==> src/rtl/master_read.sv <==
// Single-beat AXI4 read master: turns one CPU load request into one AR/R transaction and stalls the CPU until it completes.
// Optional watchdog enabled by defining MASTER_READ_TIMEOUT_EN.
module master_read #(
   parameter logic [3:0]  MASTER_ID      = 4'd0,
   parameter int unsigned TIMEOUT_CYCLES = 255
) (
   input  logic        clk,
   input  logic        rst,
   input  logic        cpu_req,
   input  logic [31:0] cpu_addr,
   output logic [31:0] cpu_rdata,
   output logic        cpu_err,
   output logic        cpu_stall,
   output logic [3:0]  ARID,
   output logic [31:0] ARADDR,
   output logic [3:0]  ARLEN,
   output logic [2:0]  ARSIZE,
   output logic [1:0]  ARBURST,
   output logic        ARVALID,
   input  logic        ARREADY,
   input  logic [3:0]  RID,
   input  logic [31:0] RDATA,
   input  logic [1:0]  RRESP,
   input  logic        RLAST,
   input  logic        RVALID,
   output logic        RREADY
);

   localparam logic [1:0] S_IDLE = 2'b00;
   localparam logic [1:0] S_ADDR = 2'b01;
   localparam logic [1:0] S_DATA = 2'b10;
   localparam logic [1:0] S_DONE = 2'b11;

   // Watchdog limit below 1 would make the terminal-count compare underflow
   if (TIMEOUT_CYCLES < 1) begin : g_bad_timeout
      $error("master_read: TIMEOUT_CYCLES must be at least 1");
   end

   logic [1:0]  state_q;
   logic [1:0]  state_d;
   logic [31:0] addr_q;
   logic [31:0] rdata_q;
   logic        err_q;
   logic        arvalid_q;
   logic        rready_q;

   logic        addr_load;
   logic        beat_take;
   logic        tmo;
   logic        tmo_hit;
   logic        busy;

   assign busy = (state_q == S_ADDR) || (state_q == S_DATA);

`ifdef MASTER_READ_TIMEOUT_EN
   localparam int unsigned WDOG_W = ($clog2(TIMEOUT_CYCLES + 1) > 8) ?
                                    $clog2(TIMEOUT_CYCLES + 1) : 8;

   logic [WDOG_W-1:0] wdog_q;

   // Counter steps every busy cycle; hitting the limit on this edge ends the access
   always_ff @(posedge clk or negedge rst) begin
      if (!rst) begin
         wdog_q <= '0;
      end else if (addr_load) begin
         wdog_q <= '0;
      end else if (busy) begin
         wdog_q <= wdog_q + WDOG_W'(1);
      end
   end

   assign tmo_hit = busy && (wdog_q == WDOG_W'(TIMEOUT_CYCLES - 1));
`else
   assign tmo_hit = 1'b0;
`endif

   // Next-state decode
   always_comb begin
      state_d   = state_q;
      addr_load = 1'b0;
      beat_take = 1'b0;
      tmo       = 1'b0;
      case (state_q)
         S_IDLE: begin
            if (cpu_req) begin
               addr_load = 1'b1;
               state_d   = S_ADDR;
            end
         end
         S_ADDR: begin
            if (ARREADY) begin
               state_d = S_DATA;
            end else if (tmo_hit) begin
               tmo     = 1'b1;
               state_d = S_DONE;
            end
         end
         S_DATA: begin
            if (RVALID && (RID == MASTER_ID)) begin
               beat_take = 1'b1;
               if (RLAST) begin
                  state_d = S_DONE;
               end
            end
            // A genuine last beat takes priority over an expiring watchdog
            if ((state_d != S_DONE) && tmo_hit) begin
               tmo     = 1'b1;
               state_d = S_DONE;
            end
         end
         S_DONE: begin
            state_d = S_IDLE;
         end
         default: begin
            state_d = S_IDLE;
         end
      endcase
   end

   // State, handshake and result registers
   always_ff @(posedge clk or negedge rst) begin
      if (!rst) begin
         state_q   <= S_IDLE;
         addr_q    <= '0;
         rdata_q   <= '0;
         err_q     <= 1'b0;
         arvalid_q <= 1'b0;
         rready_q  <= 1'b0;
      end else begin
         state_q   <= state_d;
         arvalid_q <= (state_d == S_ADDR);
         rready_q  <= (state_d == S_DATA);
         if (addr_load) begin
            addr_q <= cpu_addr;
         end
         if (tmo) begin
            rdata_q <= '0;
            err_q   <= 1'b1;
         end else if (beat_take) begin
            rdata_q <= RDATA;
            err_q   <= (RRESP != 2'b00);
         end
      end
   end

   // Stall follows the request in IDLE so the CPU never sees a false release
   assign cpu_stall = rst && (busy || ((state_q == S_IDLE) && cpu_req));

   assign cpu_rdata = rdata_q;
   assign cpu_err   = err_q;
   assign ARID      = MASTER_ID;
   assign ARADDR    = addr_q;
   assign ARLEN     = 4'd0;
   assign ARSIZE    = 3'b010;
   assign ARBURST   = 2'b01;
   assign ARVALID   = arvalid_q;
   assign RREADY    = rready_q;

endmodule

==> config.mk <==
export PLATFORM = ihp-sg13g2
export DESIGN_NAME = master_read
export DESIGN_NICKNAME = d
export VERILOG_FILES = /design/src/rtl/master_read.sv
export SDC_FILE = /design/constraint.sdc
export NUM_CORES = 1
export LEC_CHECK = 0
export BUFFER_PORTS_ARGS = -buffer_cell sg13g2_buf_4
export CAP_MARGIN = 25
export CORE_AREA = 17 17 123 126
export DETAILED_ROUTE_END_ITERATION = 10
export DIE_AREA = 0 0 140 143
export PLACE_DENSITY = 0.87
export SETUP_SLACK_MARGIN = 0.4
export SLEW_MARGIN = 20
export SYNTH_ARGS = -nofsm -noshare
export SYNTH_HDL_FRONTEND = slang
export SYNTH_SLANG_ARGS = --single-unit
==> constraint.sdc <==
create_clock -name clk -period 1.1 [get_ports clk]
set_input_delay 0.11 -clock clk [delete_from_list [all_inputs] [get_ports clk]]
set_output_delay 0.11 -clock clk [all_outputs]
set_load 0.01 [all_outputs]
==> results.md, run 1 <==
- Status: complete, but fails checks
- Failing checks: fanout limit
- TNS Setup: 0 ns
- Metal3 WL post-DR: 7160 µm
- DR top layer: Metal4
- Reg2Reg Depth: 7
- CTS tree: built
- MaxCap Viol Count: 0
- CP max FO: 8
- Clock slew at reported path FFs: roughly 0.03 ns
- Post-synth top cells: 69 x dfrbpq_1, 65 x mux2_1, 13 x buf_1
- Multi-input logic area: 1380 µm²
- GP Congestion: 0.561
- Chip height: 143 µm
- R2R Setup Slk: 0.02 ns
- Area after DPL: 7230 µm²
- Via count: 2797
- N_diodes: 0
- CP Capture Type: register
- Clk sinks: 69
- Synth Flop Type: dfrbpq_1
- Number of global-route vias before repair: roughly 2900
- Synth Warn #: 1
- Post-layout util: 93.2%
- CP Data Required Time: around 1.3 ns
- Mapped Cells: 172
- Post-Syn Area: 5040 µm²
- Final Max Slew Viols: 0
- Number of fill cells in the layout: approximately 210
- Final nets: 581
- Share of the yosys chip area belonging to registers: around 67%
- Routed wire per std cell: between 30 and 40 µm
- Worst-Skew Late Latency: 0.33 ns
- Worst slew pin tran: approximately 0.25 ns
- Final antenna-violating net count: 0
- Largest net degree at the start of global routing: 17
- Grt total ovfl: 0
- RSZ-0062 raised after global routing: true
- WHS Path Cells: 3
- Register area: about 3500 µm²
- IR drop worst, VDD: about 0.012 V
- GRT Total Usage: 11.7%
- CTS H-tree depth: 4
- Critical Path AT: 1.29 ns
- Max-Slew Margin vs Limit: between 80% and 90%
- Final Power: between 10 and 15 mW
- Die footprint: 20000 µm²
- Final setup fails: 0
- WL Metal2: 11000 µm
- Synth top area cells: dfrbpq_1 67%, mux2_1 23%, buf_16 2.7%
- Most common cell in the netlist: dfrbpq_1
- Pwr/cell area: 1190 nW/µm²
- First DRT Iteration DRCs: about 270
- Buffers on Ports: 143
- Area leader, netlist: dfrbpq_1
- Final wirelength: 18800 µm
- Final Skew: 0.00414 ns
- Hold/Removal Path Class: input pin to register
- CTS Root Cell: buf_4
- Worst Setup Path Type: register to register
- DP HPWL: 9090 µm
- Initial antenna violation count: 0
- Crit path time final: 1.08 ns
- Initial Utilization: between 40% and 50%
- R2r endpoint: ARADDR[1]
- Post-synth top area share: 67.1%
- Max clock buf depth: 2
- Syn avg cell area: between 20 and 30 µm²
- Hold WS: 0.0866 ns
- First-pass GRT wire length: 24500 µm
- Leakage: around 220 nW
- Max Fclk: a little over 900 MHz
- TritonCTS Buffers: 17
- Post-synthesis cell type count: 20
- Max-fanout violation count: 1
- Post-route cell area: between 10000 and 15000 µm²
- Hold path endpoint: cpu_err
- Period utilization: 98.2%
- Die width: roughly 140 µm
- Startpoint type of the worst setup path: register
- Share of cells above drive strength 1: 49.6%
- Metal4 WL post-DR: 605 µm
- Residual DRC count: 0
- I/O pin count: between 150 and 200
- Vias/cell: roughly 5.4
- Pre-antenna DRT Iters: 4
- Final Hold Viols: 0
- Hold wc startpoint: RRESP[1]
- Row Count: 28
- Area growth, synth to finish: 107%
- Yosys reg bits: 69
- Worst r2r src: state_q[0]
- Placeable Area: about 11000 µm²
- Tap Cells: 0
metrics by stage:
step / setup WS (ns) / instances
floorplan: 0.146 / 183
global placement: 0.0947 / 333
detailed placement: 0.0534 / 333
CTS: 0.0612 / 483
global route: -0.0601 / 514
finish: 0.0195 / 514
how the worst max path moves through the flow:
stage | start | end | slack (ns)
CTS | state_q[1] | cpu_stall | 0.06
global placement | state_q[0] | cpu_rdata[9] | 0.09
detailed placement | state_q[0] | cpu_rdata[9] | 0.05
floorplan | state_q[0] | cpu_rdata[10] | 0.15
global route | state_q[0] | ARADDR[14] | -0.06
finish | state_q[0] | ARADDR[1] | 0.02
routing by layer:
layer,up-vias,global-route usage [%]
Metal4,0,0
Metal3,89,16.1
Metal2,1391,32.8
Metal1,1317,-
Metal5,-,0
repair_timing:
item	4_1_cts	5_1_grt
setup endpoints to repair	135	137
hold endpoints to repair	68	0
setup buffers	55	31
pin swaps	3	2
resized for setup	139	16
hold buffers	67	0
worst max-delay path, cell delays in order (launching register included):
cell	delay, ns
dfrbpq_2	0.19
buf_8	0.08
buf_1	0.08
nand2b_2	0.13
nor2_2	0.10
buf_2	0.10
buf_8	0.09
mux2_1	0.18
cell type report:
| class | count | area share (%) |
|---|---|---|
| clock buffer | 17 | 3.76 |
| tie | 13 | 0.906 |
| timing repair buffer | 323 | 48.0 |
| multi-input combinational | 81 | 13.2 |
| clock inverter | 11 | 0.575 |
| sequential | 69 | 33.6 |
power breakdown:
group | internal (mW) | switching [mW]
clock network | 1.13 | 0.808
registers | 5.03 | 0.610
logic | 3.31 | 1.45
layout by cell type (no fill, tap or decap), types with 2 or more instances in the layout:
| cell type | count |
|---|---|
| tielo | 11 |
| buf_2 | 6 |
| dfrbpq_2 | 64 |
| mux2_1 | 65 |
| buf_4 | 81 |
| dlygate4sd3_1 | 67 |
| buf_16 | 6 |
| buf_8 | 91 |
| tiehi | 2 |
| dfrbpq_1 | 5 |
| nand2b_2 | 3 |
| or2_1 | 2 |
| inv_1 | 11 |
| buf_1 | 89 |
state kept, by name (all words and copies together) (netlist names):
name,count
ARADDR,32
state_q,2
cpu_err,1
RREADY,1
ARVALID,1
cpu_rdata,32
kinds of logic (layout without fill, tap and decap cells):
logic type	count (synthesis)	after routing	synth area share, %
other cells	2	13	0.288
simple gates	12	12	2.81
compound gates	4	4	0.827
buf+inv	20	351	5.58
mux	65	65	23.4
flops	69	69	67.1
No activity file was read; power rests on OpenSTA's default activity.
==> run 2, diff against run 1 <==
SETUP_SLACK_MARGIN = unset   (was 0.4)
==> results.md, run 2 (same netlist as run 1, synthesis figures left out) <==
- Critical Path AT: 1.27 ns
- Pre-antenna DRT Iters: 4
- Metal4 WL post-DR: 68 µm
- IR drop worst, VDD: roughly 0.011 V
- R2r endpoint: cpu_err
- Final Max Slew Viols: 0
- Reg2Reg Depth: 5
- Via count: 2151
- Leakage: 264 nW
- TritonCTS Buffers: 17
- R2R Setup Slk: ~0.048 ns
- Hold/Removal Path Class: input pin to register
- RSZ-0062 raised after global routing: true
- Chip height: 143 µm
- Vias/cell: 5.06
- Max Fclk: 950 MHz
- Startpoint type of the worst setup path: register
- Final std cells w/o fill: 425
- Max clock buf depth: 2
- CP max FO: 8
- Status: complete, but fails checks
- Number of fill cells in the layout: 358
- Worst path depth: 5
- First DRT Iteration DRCs: 132
- Buffers on Ports: 143
- Final nets: 492
- Register area: 3380 µm²
- CTS Root Cell: buf_4
- Pwr/cell area: 1140 nW/µm²
- Clk sinks: 69
- Crit path max-delay family: simple AND/OR/NAND/NOR gates
- Max-Slew Margin vs Limit: between 90% and 100%
- CTS H-tree depth: 4
- Final Hold Viols: 0
- Failing checks: fanout limit
- CP Data Required Time: approximately 1.3 ns
- Hold wc startpoint: RRESP[1]
- Row Count: 28
- Period utilization: 95.7%
- Grt total ovfl: 0
- Final Skew: 0.00357 ns
- Hold path endpoint: cpu_err
- Inst Count DP: 330
- Worst-Skew Late Latency: 0.33 ns
- Worst path bufs/invs: 2
- Final antenna-violating net count: 0
- Number of global-route vias before repair: 2563
- Residual DRC count: 0
- CP max-delay cell: dfrbpq_1
- N_diodes: 0
- Share of cells above drive strength 1: 42.8%
- Multi-input logic area: 1370 µm²
- GP Congestion: around 0.58
- Max-fanout violation count: 1
- Worst r2r src: state_q[0]
- Die width: 140 µm
- DR top layer: Metal4
- Clock slew at reported path FFs: roughly 0.030 ns
- Tap Cells: 0
- Crit-path cells: nand2b_2 -> nor4_2 -> buf_4 -> buf_8 -> mux2_1
- Commonest non-fill, non-tap cell in the layout: buf_4
- DP HPWL: ~9000 µm
- Final wirelength: around 13000 µm
- Initial antenna violation count: 0
- Area growth, synth to finish: 74.3%
- Crit path time final: ~1.1 ns
- First-pass GRT wire length: 19900 µm
- Most frequent cells in the layout: 146 x buf_4, 69 x dfrbpq_1, 67 x dlygate4sd3_1, 65 x mux2_1, 23 x buf_8
- Routed wire per std cell: between 30 and 40 µm
- MaxCap Viol Count: 0
- Final setup fails: 0
- CP Capture Type: register
- Metal3 WL post-DR: about 5800 µm
- Slowest stage delay, CP: between 0.15 and 0.2 ns
- Placeable Area: 11200 µm²
- I/O pin count: roughly 160
- Worst slew pin tran: approximately 0.23 ns
- Post-layout util: around four fifths
- WHS Path Cells: 3
- Die footprint: 20000 µm²
- Worst Setup Path Type: register to register
- WL Metal2: about 7300 µm
- Largest net degree at the start of global routing: 17
- CTS tree: built
- Initial Utilization: roughly 45%
- GRT Total Usage: 9.42%
[run 2: changes by cell type in the layout (fill, tap and decap cells not counted)]
cell / change
buf_1: -81
buf_8: -68
buf_4: +65
dfrbpq_1: +64
dfrbpq_2: -64
buf_16: -6
a21oi_1: +1
a21oi_2: -1
buf_2: +1
[run 2: metal layers]
metal | global-route usage (%) | up-vias
Metal1 | - | 1131
Metal4 | 0 | 0
Metal2 | 25.1 | 1010
Metal3 | 14.1 | 10
Metal5 | 0 | -
[run 2: layout make-up]
class	instances	area share (%)
clock buffers	17	4.46
clock inverters	11	0.682
multi-input cells	81	15.6
flip-flops and latches	69	38.5
tie cells	13	1.07
repair buffers	234	39.7
[run 2: worst max-delay path by stage]
| stage | startpoint | end |
|---|---|---|
| 2_1_floorplan | state_q[0] | cpu_rdata[10] |
| 3_3_place_gp | state_q[0] | cpu_rdata[5] |
| 3_5_place_dp | state_q[0] | cpu_rdata[16] |
| 4_1_cts | state_q[1] | cpu_stall |
| 5_1_grt | state_q[0] | cpu_err |
| 6_report | state_q[0] | cpu_err |
[run 2: what timing repair did]
action	in CTS	in global routing
endpoints found under the setup margin	0	33
hold buffers	67	0
hold endpoints to repair	68	0
setup buffers	0	0
resized for setup	0	7
[run 2: metrics by stage]
stage	setup slack [ns]	hold WS (ns)	instance area [µm²]	setup TNS [ns]	power (mW)
floorplan	0.138	0.190	5120	0	6.20
global placement	0.0656	0.275	7200	0	7.87
detailed placement	0.0399	0.277	7200	0	7.94
CTS	0.0262	0.0369	8750	0	9.94
global route	-0.0176	0.0634	8780	-0.0754	10.4
finish	0.0478	0.0804	8780	0	10.0
[run 2: power breakdown]
group / switching, mW / total (mW) / internal (mW)
clock: 0.710 / 1.84 / 1.13
sequential: 0.409 / 5.26 / 4.85
combinational: 0.975 / 2.91 / 1.94
[run 2: worst reg2reg max path, stage delays in order, from the launching register on]
cell and delay, ns:
dfrbpq_1 0.18, nand2b_2 0.13, nor4_2 0.18, buf_4 0.18
buf_8 0.10, mux2_1 0.16
==> run 3, diff against run 2 <==
PLACE_DENSITY = unset   (was 0.87)
PLACE_DENSITY_LB_ADDON = 0.12   (was unset)
==> results.md, run 3 (same netlist as run 1, synthesis figures left out) <==
- Postcts setup bufs: 0
- Initial Utilization: 45.1%
- Hold/Removal Path Class: input pin to register
- Place WS: between 0.05 and 0.06 ns
- Final Skew: ~0.0063 ns
- CP max-delay cell: dfrbpq_1
- GRT Total Usage: 8.70%
- Reg2Reg Depth: 5
- Worst r2r src: state_q[0]
- TritonCTS Buffers: 17
- Row Count: 28
- Hold WS: 0.0664 ns
- Max Fclk: a little under 1000 MHz
- Placeable Area: 11200 µm²
- Initial antenna violation count: 0
- Leakage: 260 nW
- Max-fanout violation count: 1
- IR drop worst, VDD: about 0.020 V
- Final Hold Viols: 0
- Most frequent cells in the layout: 146 x buf_4, 68 x dfrbpq_1, 68 x dlygate4sd3_1, 65 x mux2_1, 21 x buf_8
- Via count: 2092
- Residual DRC count: 0
- CP Capture Type: primary output
- Number of global-route vias before repair: between 2000 and 2500
- MaxCap Viol Count: 0
- Crit-path cells: buf_2 -> nor3_2 -> a21oi_1 -> and2_1 -> buf_4
- Clock slew at reported path FFs: 0.03 ns
- R2r endpoint: cpu_rdata[5]
- TNS Setup: 0 ns
- Status: complete, but fails checks
- Tap Cells: 0
- Worst Setup Path Type: register to primary output
- Critical Path AT: 0.92 ns
- Worst slew pin tran: ~0.24 ns
- Die width: 140 µm
- I/O pin count: 157
- WHS Path Cells: 3
- Worst path bufs/invs: 2
- Max clock buf depth: 2
- GP Congestion: 0.583
- Die footprint: ~20000 µm²
- Final WS setup: 0.0668 ns
- Final Max Slew Viols: 0
- Crit path max-delay family: buffers and inverters
- Clk sinks: just under 70
- First-pass GRT wire length: 18500 µm
- Vias/cell: 4.89
- RSZ-0062 raised after global routing: true
- DP HPWL: 8900 µm
- Routed wire per std cell: 28.7 µm
- Largest net degree at the start of global routing: 17
- Hold path endpoint: cpu_err
- Grt total ovfl: 0
- Worst setup path startpoint: state_q[0]
- CP max FO: 5
- First DRT Iteration DRCs: 109
- Max-Slew Margin vs Limit: between 90% and 100%
- Period utilization: 93.9%
- Final antenna-violating net count: 0
- CTS H-tree depth: 4
- Worst-Skew Late Latency: 0.33 ns
- Failing checks: fanout limit
- Number of fill cells in the layout: 381
- Chip height: 143 µm
- R2R Setup Slk: approximately 0.09 ns
- N_diodes: 0
- Multi-input logic area: 1370 µm²
- Buffers on Ports: 143
- Register area: 3380 µm²
- Crit path time final: between 1 and 1.5 ns
- Startpoint type of the worst setup path: register
- Final wirelength: 12300 µm
- Pre-antenna DRT Iters: 4
- Final nets: around 500
- Share of cells above drive strength 1: between 40% and 50%
- CP Data Required Time: roughly 1 ns
- Slowest stage delay, CP: 0.18 ns
- CTS tree: built
- CTS Root Cell: buf_4
- Commonest non-fill, non-tap cell in the layout: buf_4
- Final setup fails: 0
- Hold wc startpoint: RRESP[1]
- Area growth, synth to finish: 74.2%
- Pwr/cell area: 1130 nW/µm²
[run 3: cell types whose count changed in the layout (fill, tap and decap cells not counted)]
cell           delta
dfrbpq_1          -1
buf_1             +6
dlygate4sd3_1     +1
buf_2             -2
buf_8             -2
dfrbpq_2          +1
[run 3: how the worst max path moves through the flow]
stage                     to  cells past startpoint
2_1_floorplan  cpu_rdata[10]                      5
3_3_place_gp    cpu_rdata[4]                      5
3_5_place_dp    cpu_rdata[9]                      5
4_1_cts            cpu_stall                      5
5_1_grt            cpu_stall                      5
6_report           cpu_stall                      5
[run 3: routing by layer]
layer	routed length [µm]	track usage (%)	vias to the layer above
Metal1	-	-	1139
Metal2	7200	23.5	945
Metal3	5050	12.7	8
Metal4	27	0	0
Metal5	0	0	-
[run 3: per-stage QoR]
| step | area (µm²) | total power [mW] | utilization [%] | std cells |
|---|---|---|---|---|
| 6_report | 8780 | 9.89 | 78.5 | 428 |
| 5_1_grt | 8780 | 10.3 | 78.5 | 428 |
| 4_1_cts | 8750 | 9.90 | 78.3 | 428 |
| 3_5_place_dp | 7180 | 7.90 | 64.3 | 332 |
| 3_3_place_gp | 7180 | 7.86 | 64.3 | 332 |
| 2_1_floorplan | 5120 | 6.20 | - | 183 |
[run 3: cell type report]
cell class                      count  area share [%]
Clock buffer                       17            4.46
Clock inverter                     11           0.682
Sequential cell                    69            38.5
Tie cell                           13            1.07
Multi-Input combinational cell     81            15.6
Timing Repair Buffer              237            39.6
[run 3: worst reg2reg max path: stages (launching register included)]
cell and delay, ns:
dfrbpq_1 0.18, nand2b_2 0.12, nor4_2 0.17, buf_8 0.15, buf_2 0.12, mux2_1 0.17
[run 3: power by group]
group	internal (mW)	switching, mW	total, mW
Clock	1.12	0.694	1.82
Sequential	4.85	0.368	5.22
Combinational	1.91	0.940	2.85
[run 3: timing repair]
item,in CTS,in global routing
gates cloned,0,0
pin swaps,0,1
hold buffers,68,0
gates resized for setup,1,5
hold endpoints to repair,69,0
setup endpoints to repair,1,15
